### src/rtl/mbgd_grad_update.sv
// rtl/mbgd_grad_update.sv - MBGD gradient accumulate and saturating teta update
// Sums (h - target) * x_i per lane over 2^MB_BIT samples, then steps teta by acc >>> LR_SHIFT.
module mbgd_grad_update #(
  parameter int DW       = 8,
  parameter int N        = 8,
  parameter int MB_BIT   = 2,
  parameter int LR_SHIFT = 12,
  parameter int ACC_W    = 2*DW + 1 + MB_BIT
) (
  input  logic            clk,
  input  logic            reset,
  input  logic            enable,
  input  logic            in_valid,
  output logic            in_ready,
  input  logic [N*DW-1:0] x,
  input  logic [DW-1:0]   h,
  input  logic            y,
  input  logic            teta_load,
  input  logic [N*DW-1:0] teta_in,
  output logic [N*DW-1:0] teta,
  output logic            update_done,
  output logic [15:0]     update_count
);

  localparam int TW = DW + ACC_W;
  localparam logic signed [TW-1:0] SMAX = TW'(2**(DW-1) - 1);
  localparam logic signed [TW-1:0] SMIN = TW'(-(2**(DW-1)));

  typedef enum logic {S_ACC, S_UPD} state_t;

  state_t                     r_state;
  state_t                     w_state_nxt;
  logic [MB_BIT-1:0]          r_cnt;
  logic [N-1:0][ACC_W-1:0]    r_acc;
  logic [N*DW-1:0]            r_teta;
  logic                       r_done;
  logic [15:0]                r_count;

  logic                       w_accept;
  logic signed [DW:0]         w_err;
  logic [N-1:0][2*DW:0]       w_prod;
  logic [N*DW-1:0]            w_teta_upd;

  assign in_ready     = reset && enable && !teta_load && (r_state == S_ACC);
  assign w_accept     = in_valid && in_ready;
  // h and target both fit in DW bits, so the 9-bit difference never overflows.
  assign w_err        = {1'b0, h} - (y ? {1'b0, {DW{1'b1}}} : {(DW+1){1'b0}});
  assign teta         = r_teta;
  assign update_done  = r_done;
  assign update_count = r_count;

  for (genvar gi = 0; gi < N; gi++) begin : g_lane
    logic signed [DW-1:0]    w_x;
    logic signed [ACC_W-1:0] w_d;
    logic signed [TW-1:0]    w_diff;

    assign w_x        = x[gi*DW +: DW];
    assign w_prod[gi] = w_err * w_x;
    assign w_d        = $signed(r_acc[gi]) >>> LR_SHIFT;
    assign w_diff     = TW'($signed(r_teta[gi*DW +: DW])) - TW'(w_d);
    assign w_teta_upd[gi*DW +: DW] = (w_diff > SMAX) ? SMAX[DW-1:0] :
                                     (w_diff < SMIN) ? SMIN[DW-1:0] :
                                     w_diff[DW-1:0];
  end

  always_comb begin
    w_state_nxt = r_state;
    case (r_state)
      S_ACC:   if (w_accept && (r_cnt == '1)) w_state_nxt = S_UPD;
      S_UPD:   if (enable) w_state_nxt = S_ACC;
      default: w_state_nxt = S_ACC;
    endcase
  end

  always_ff @(posedge clk or negedge reset) begin
    if (!reset) begin
      r_state <= S_ACC;
    end else begin
      r_state <= w_state_nxt;
    end
  end

  always_ff @(posedge clk or negedge reset) begin
    if (!reset) begin
      r_cnt   <= '0;
      r_acc   <= '0;
      r_teta  <= '0;
      r_done  <= 1'b0;
      r_count <= '0;
    end else begin
      r_done <= enable && (r_state == S_UPD);
      if (enable) begin
        if (r_state == S_ACC) begin
          // A load only lands on a batch boundary so a half-built gradient never mixes two tetas.
          if (teta_load && (r_cnt == '0)) r_teta <= teta_in;
          if (w_accept) begin
            r_cnt <= r_cnt + MB_BIT'(1);
            for (int li = 0; li < N; li++) begin
              r_acc[li] <= r_acc[li] + ACC_W'($signed(w_prod[li]));
            end
          end
        end else begin
          r_teta  <= w_teta_upd;
          r_acc   <= '0;
          r_count <= r_count + 16'd1;
        end
      end
    end
  end

endmodule

### config.mk
export PLATFORM = asap7
export DESIGN_NAME = mbgd_grad_update
export DESIGN_NICKNAME = d
export VERILOG_FILES = /design/src/rtl/mbgd_grad_update.sv
export SDC_FILE = /design/constraint.sdc
export NUM_CORES = 2
export LEC_CHECK = 0
export BUFFER_PORTS_ARGS = -buffer_cell BUFx2_ASAP7_75t_R
export CAP_MARGIN = 20
export CELL_PAD_IN_SITES_DETAIL_PLACEMENT = 2
export CELL_PAD_IN_SITES_GLOBAL_PLACEMENT = 2
export CORE_MARGIN = 3
export CORE_UTILIZATION = 42
export CORNER = WC
export CTS_CLUSTER_SIZE = 28
export DETAILED_ROUTE_END_ITERATION = 12
export HOLD_SLACK_MARGIN = 3.0
export PLACE_DENSITY = 0.89
export SLEW_MARGIN = 25
export SYNTH_ARGS = -nofsm -noshare
export SYNTH_HDL_FRONTEND = slang
export SYNTH_SLANG_ARGS = --single-unit
### constraint.sdc
# times in ps, capacitances in fF
create_clock -name clk -period 2610 [get_ports clk]
set_clock_uncertainty 15 [all_clocks]
set_input_delay 522 -clock clk [delete_from_list [all_inputs] [get_ports clk]]
set_output_delay 522 -clock clk [all_outputs]
set_load 5 [all_outputs]
Word-level counts from Yosys, hierarchy flattened --
Index checks and enable logic that the tools add are counted.
Storage, ports and cells: register bits after elaboration 236, word-level logic and storage cells 97
Operators by class: $add $sub $neg 19, multipliers 8, order comparisons 16, equality and inequality tests 1, mux-type cells 24, bitwise logic cells 1, reduce and logical (&&, ||, !) cells 15
Operators by type and width (count):
- 152-bit two-way mux | 2
- 19-bit adder | 8
- 9-bit by 8-bit multiplier with 17-bit output | 8
- 8-bit two-way mux | 17
- 64-bit two-way mux | 2
- 9-bit by 8-bit > comparator with 1-bit output, second input constant | 8
- 9-bit by 8-bit < comparator with 1-bit output, second input constant | 8
- 8-bit by 7-bit subtractor with 9-bit output | 8
- 16-bit by 1-bit adder with 16-bit output, second input constant | 1
- 8-bit by 8-bit subtractor with 9-bit output | 1
- 1-bit logical AND | 7
- 2-bit AND reduction | 3
- 2-bit nonzero test | 2
- 3-bit AND reduction | 1
- 2-bit by 1-bit adder with 2-bit output, second input constant | 1
- 2-bit == test, second input constant | 1
- 2-bit logical NOT | 1
- 1-bit two-way mux | 2
- 1-bit one-hot mux with 2 select lines | 1
- 1-bit logical NOT | 1
- 1-bit inverter | 1

Logic depth before layout (Yosys ltp) --
depth in word-level cells 7, gate-level depth with buffers 33, gate-level depth less buffers 29

Worst setup path after synthesis --
OpenSTA, ideal clock, no wires.
path kind input port to flip-flop, start input h[1], end register r_acc (netlist bit g_lane[4].w_d[5]), library setup time 11.2 ps, data arrival time 2117.0 ps, data required time 2583.8 ps, slack 466.8 ps, cell stages on the path 31, path buffers 6, cell sequence BUFx6f > AND4x1 > XNOR2x2 > BUFx2 > BUFx2 > BUFx2 > BUFx2 > NAND2x1 > FAx1 > XOR2x2 > FAx1 > INVx1 > FAx1 > INVx1 > FAx1 > MAJx2 > MAJx2 > MAJx2 > INVx1 > FAx1 > FAx1 > MAJx2 > INVx1 > MAJx2 > MAJx2 > MAJx2 > NOR2x1 > AO21x1 > XNOR2x2 > AO32x1 > BUFx2
Between the ends: word-level cells in the longest chain between the ends 5
Ends and longest elaborated chain:
- start: declaration | RTL line 16 | input logic [DW-1:0] h,
- 8-bit by 8-bit subtractor with 9-bit output | RTL line 47 | assign w_err = {1'b0, h} - (y ? {1'b0, {DW{1'b1}}} : {(DW+1){1'b0}});
- 9-bit by 8-bit multiplier with 17-bit output | RTL line 58 | assign w_prod[gi] = w_err * w_x;
- 19-bit adder | RTL line 99 | r_acc[li] <= r_acc[li] + ACC_W'($signed(w_prod[li]));
- 152-bit two-way mux | RTL line 96 | if (w_accept) begin
- 152-bit two-way mux | RTL line 93 | if (r_state == S_ACC) begin
- end signal: indexed assignment | RTL line 99
- end: declaration | RTL line 34 | logic [N-1:0][ACC_W-1:0] r_acc;
Every way passes these cells. The select of a mux whose other input is x is not followed. A chain may end at the register's enable or synchronous reset.

Final worst setup path --
start input y, end register r_acc (netlist bit g_lane[0].w_d[5])
Between the ends: word-level cells in the longest chain between the ends 6
Ends and longest elaborated chain:
- start: declaration | RTL line 17 | input logic y,
- 8-bit two-way mux | RTL line 47
- 8-bit by 8-bit subtractor with 9-bit output | RTL line 47
- 9-bit by 8-bit multiplier with 17-bit output | RTL line 58
- 19-bit adder | RTL line 99
- 152-bit two-way mux | RTL line 96
- 152-bit two-way mux | RTL line 93
Every way passes these cells. The select of a mux whose other input is x is not followed.

==> summary.md <==
| Metric | Value |
|---|---|
| YS warnings | `1` |
| Ratio of cells with drive above 1 in the final layout | `between 30% and 40%` |
| Tot GR Track Use | `9.41%` |
| PortBufs | `223` |
| CTS clock-pin slew for the worst setup and hold paths | `23 ps` |
| Initial core utilization | `42.4%` |
| Grt ovf | `0` |
| Yosys reg bits | `236` |
| Cell variety after synth | `slightly above 50` |
| Post-route cell area | `597 um2` |
| Final ANT Viol Nets | `0` |
| Hold path startpoint | `teta[39]` |
| Commonest cells in the netlist | `INVx1, AND2x2, FAx1` |
| Status | `completed` |
| Vias in the first global route | `between 40000 and 50000` |
| Hold buffers post-CTS | `0` |
| HPWL after DPL | `11.8 mm` |
| Routed wl M3 | `around 7 mm` |
| Filler cells | `~8800` |
| Hold path endpoint | `teta[39]` |
| Peak fanout along the critical path | `34` |
| Clock root cell | `BUFx8` |
| CP Buf/Inv Count | `6` |
| Wire length on M4 | `1.53 mm` |
| IO Count | `224` |
| Routability cong. | `0.579` |
| Die extent in x | `around 43 um` |
| Die area | `1830 um2` |
| Syn Area/Cell | `about 0.12 um2` |
| P&R area growth vs syn | `5.24%` |
| Setup bufs post-CTS | `0` |
| Cells after synthesis | `about 4700` |
| Max incr delay on CP | `164 ps` |
| Avg WL per Cell | `~2.8 um` |
| Post-Synthesis Cell Area | `approximately 570 um2` |
| # resized after CTS | `0` |
| Critical path's most frequent cell | `MAJx2` |
| Delay-heaviest family, CP | `adder cells` |
| Final WL | `14.8 mm` |
| Synth area leaders | `FAx1, DFFASRHQNx1, XNOR2x2` |
| Detailed Routing Iterations Pass 1 | `4` |
| CTS tree | `built` |
| Area post-placement | `between 500 and 600 um2` |
| Residual DRC count | `0` |
| Top-area cell type share of the netlist area | `17.3%` |
| Clock Path Buffers | `3` |
| Vias/cell | `7.73` |
| Htree depth | `1` |
| Vias | `between 40000 and 50000` |
| Max-Cap Viols | `0` |
| PwrDens | `between 2000 and 3000 nW/um2` |
| CP required | `2681 ps` |
| Ant. Diodes | `0` |
| DRT iter0 DRCs | `929` |
| Row count | `around 140` |
| Fin crit share | `between 80 and 90%` |
| Die Height | `roughly 43 um` |
| Final Max Tran Viols | `0` |
| CP max stage cell | `FAx1` |
| Slew @ Worst Pin | `~230 ps` |
| Static leakage | `approximately 5700 nW` |
| Worst-case reg-to-reg path depth | `26` |
| Primary FF master, synth | `DFFASRHQNx1` |
| Final Hold Viols | `0` |
| Critical Path End Type | `flip-flop` |
| Post-synthesis sequential area ratio | `15.8%` |
| Pwr Total | `1.76 mW` |
| Hold path depth | `1` |
| DRT M2 WL | `5.91 mm` |
| Total clock sinks | `236` |
| Largest net degree at the start of global routing | `between 70 and 80` |
| Worst Setup Start Kind | `input port` |
| Peak supply drop | `between 1000 and 1500 uV` |
| FF-to-FF End | `g_lane[6].w_d[5]` |
| First-pass GRT wire length | `~23 mm` |
| Hold WS | `about 70 ps` |
| Relative slew slack | `a little over a quarter` |
| TritonCTS buffer count | `16` |
| Most common cell in the netlist | `INVx1` |
| Setup_tns | `0 ps` |
| Reg-to-reg setup timing slack | `~1400 ps` |
| RSZ-0062 raised after global routing | `no` |
| Worst skew pair latency | `approximately 120 ps` |
| Ys async rst share | `100%` |
| FF-to-FF Start | `r_acc[114]` |
| Fmax achieved | `roughly 0.47 GHz` |
| Top layer in use | `M5` |
| Largest area contributor in the netlist | `FAx1` |
| Post-layout min period | `approximately 2100 ps` |
| NumNets Final | `~5600` |
| Crit. path cell count | `28` |
| Final setup fails | `0` |
| Core Box Area | `between 1000 and 1500 um2` |
| Type of the most critical hold path | `reg2reg` |
| Worst Path Arrival | `roughly 2200 ps` |
| Setup CP Type | `in2reg` |
==> worst max path at each step <==
stage	endpoint	start
after floorplan	g_lane[4].w_d[5]	h[1]
after global placement	g_lane[6].w_d[5]	y
after detailed placement	g_lane[0].w_d[5]	y
after CTS	g_lane[0].w_d[5]	y
after global routing	g_lane[0].w_d[5]	y
final	g_lane[0].w_d[5]	y
==> cells by family after synthesis <==
group | Yosys count | synth area share [%]
AND/OR/NAND/NOR | 1305 | 20.6
flip-flops | 236 | 15.8
AO/OA/AOI/OAI | 779 | 15.5
other | 1 | 0.00771
adder cells (fa/ha/maj) | 723 | 22.9
XOR/XNOR | 534 | 15.1
buffers and inverters | 1118 | 10.1
==> per-layer routing <==
| layer | GRT usage (%) | vias to the layer above |
|---|---|---|
| M1 | - | 14200 |
| M3 | 18.8 | 1976 |
| M7 | 0 | - |
| M4 | 2.45 | 125 |
| M2 | 23.3 | 24900 |
| M6 | 0 | 0 |
| M5 | 1.09 | 0 |
==> layout make-up <==
type	instances	area (um2)	share of cell area (%)
Multi-Input combinational cell	3341	421	70.5
Sequential cell	236	89.5	15.0
Inverter	855	37.4	6.26
Timing Repair Buffer	296	23.6	3.95
Tie cell	236	10.3	1.73
Tap cell	338	9.86	1.65
Clock buffer	19	5.26	0.881
Clock inverter	6	0.481	0.0806
==> flip-flops by register name, indices dropped and copies added, names as in the netlist <==
register	flops
teta	64
r_cnt	2
update_count	16
r_acc	96
r_state	1
update_done	1
g_lane.w_d	56
==> per-stage QoR <==
stage | utilization [%] | worst slack, ps | std cells
4_1_cts | 44.4 | 503 | 5306
3_3_place_gp | 44.0 | 400 | 5274
2_1_floorplan | - | 467 | 4931
5_1_grt | 44.6 | 427 | 5327
6_report | 44.6 | 463 | 5327
3_5_place_dp | 44.0 | 375 | 5281
==> cells in the final DEF (no fill, tap or decap), drive strengths merged, types with 9 or more instances in the layout <==
| cell type | synthesis | layout |
|---|---|---|
| INV | 855 | 861 |
| AND2 | 501 | 501 |
| FA | 482 | 482 |
| XNOR2 | 424 | 424 |
| BUF | 263 | 315 |
| AO21 | 248 | 248 |
| MAJ | 241 | 241 |
| DFFASRHQN | 236 | 236 |
| TIEHI | 1 | 236 |
| NAND2 | 224 | 224 |
| AND3 | 193 | 193 |
| OAI21 | 166 | 166 |
| XOR2 | 110 | 110 |
| OR3 | 105 | 105 |
| NOR2 | 99 | 99 |
| OA211 | 91 | 91 |
| OA21 | 84 | 84 |
| OR2 | 75 | 75 |
| AOI21 | 65 | 65 |
| AND4 | 58 | 58 |
| AO221 | 24 | 24 |
| OR4 | 22 | 22 |
| AO32 | 20 | 20 |
| AO22 | 17 | 17 |
| OA31 | 10 | 10 |
| AO31 | 9 | 9 |
==> worst reg2reg max path, delay by kind of cell (launching register included) <==
kind                     cells  stage delay, ps
AO/OA/AOI/OAI                9             353
flip-flops                   1              89
AND/OR/NAND/NOR              3             136
adder cells (fa/ha/maj)      8             414
buffers and inverters        6             193
==> where the power goes <==
part	internal [mW]	switching [mW]	leakage (nW)
logic	0.744	0.768	5050
registers	0.129	0.0444	542
clock network	0.0339	0.0324	121
total	0.906	0.845	5720
No activity file was read; power rests on OpenSTA's default activity.
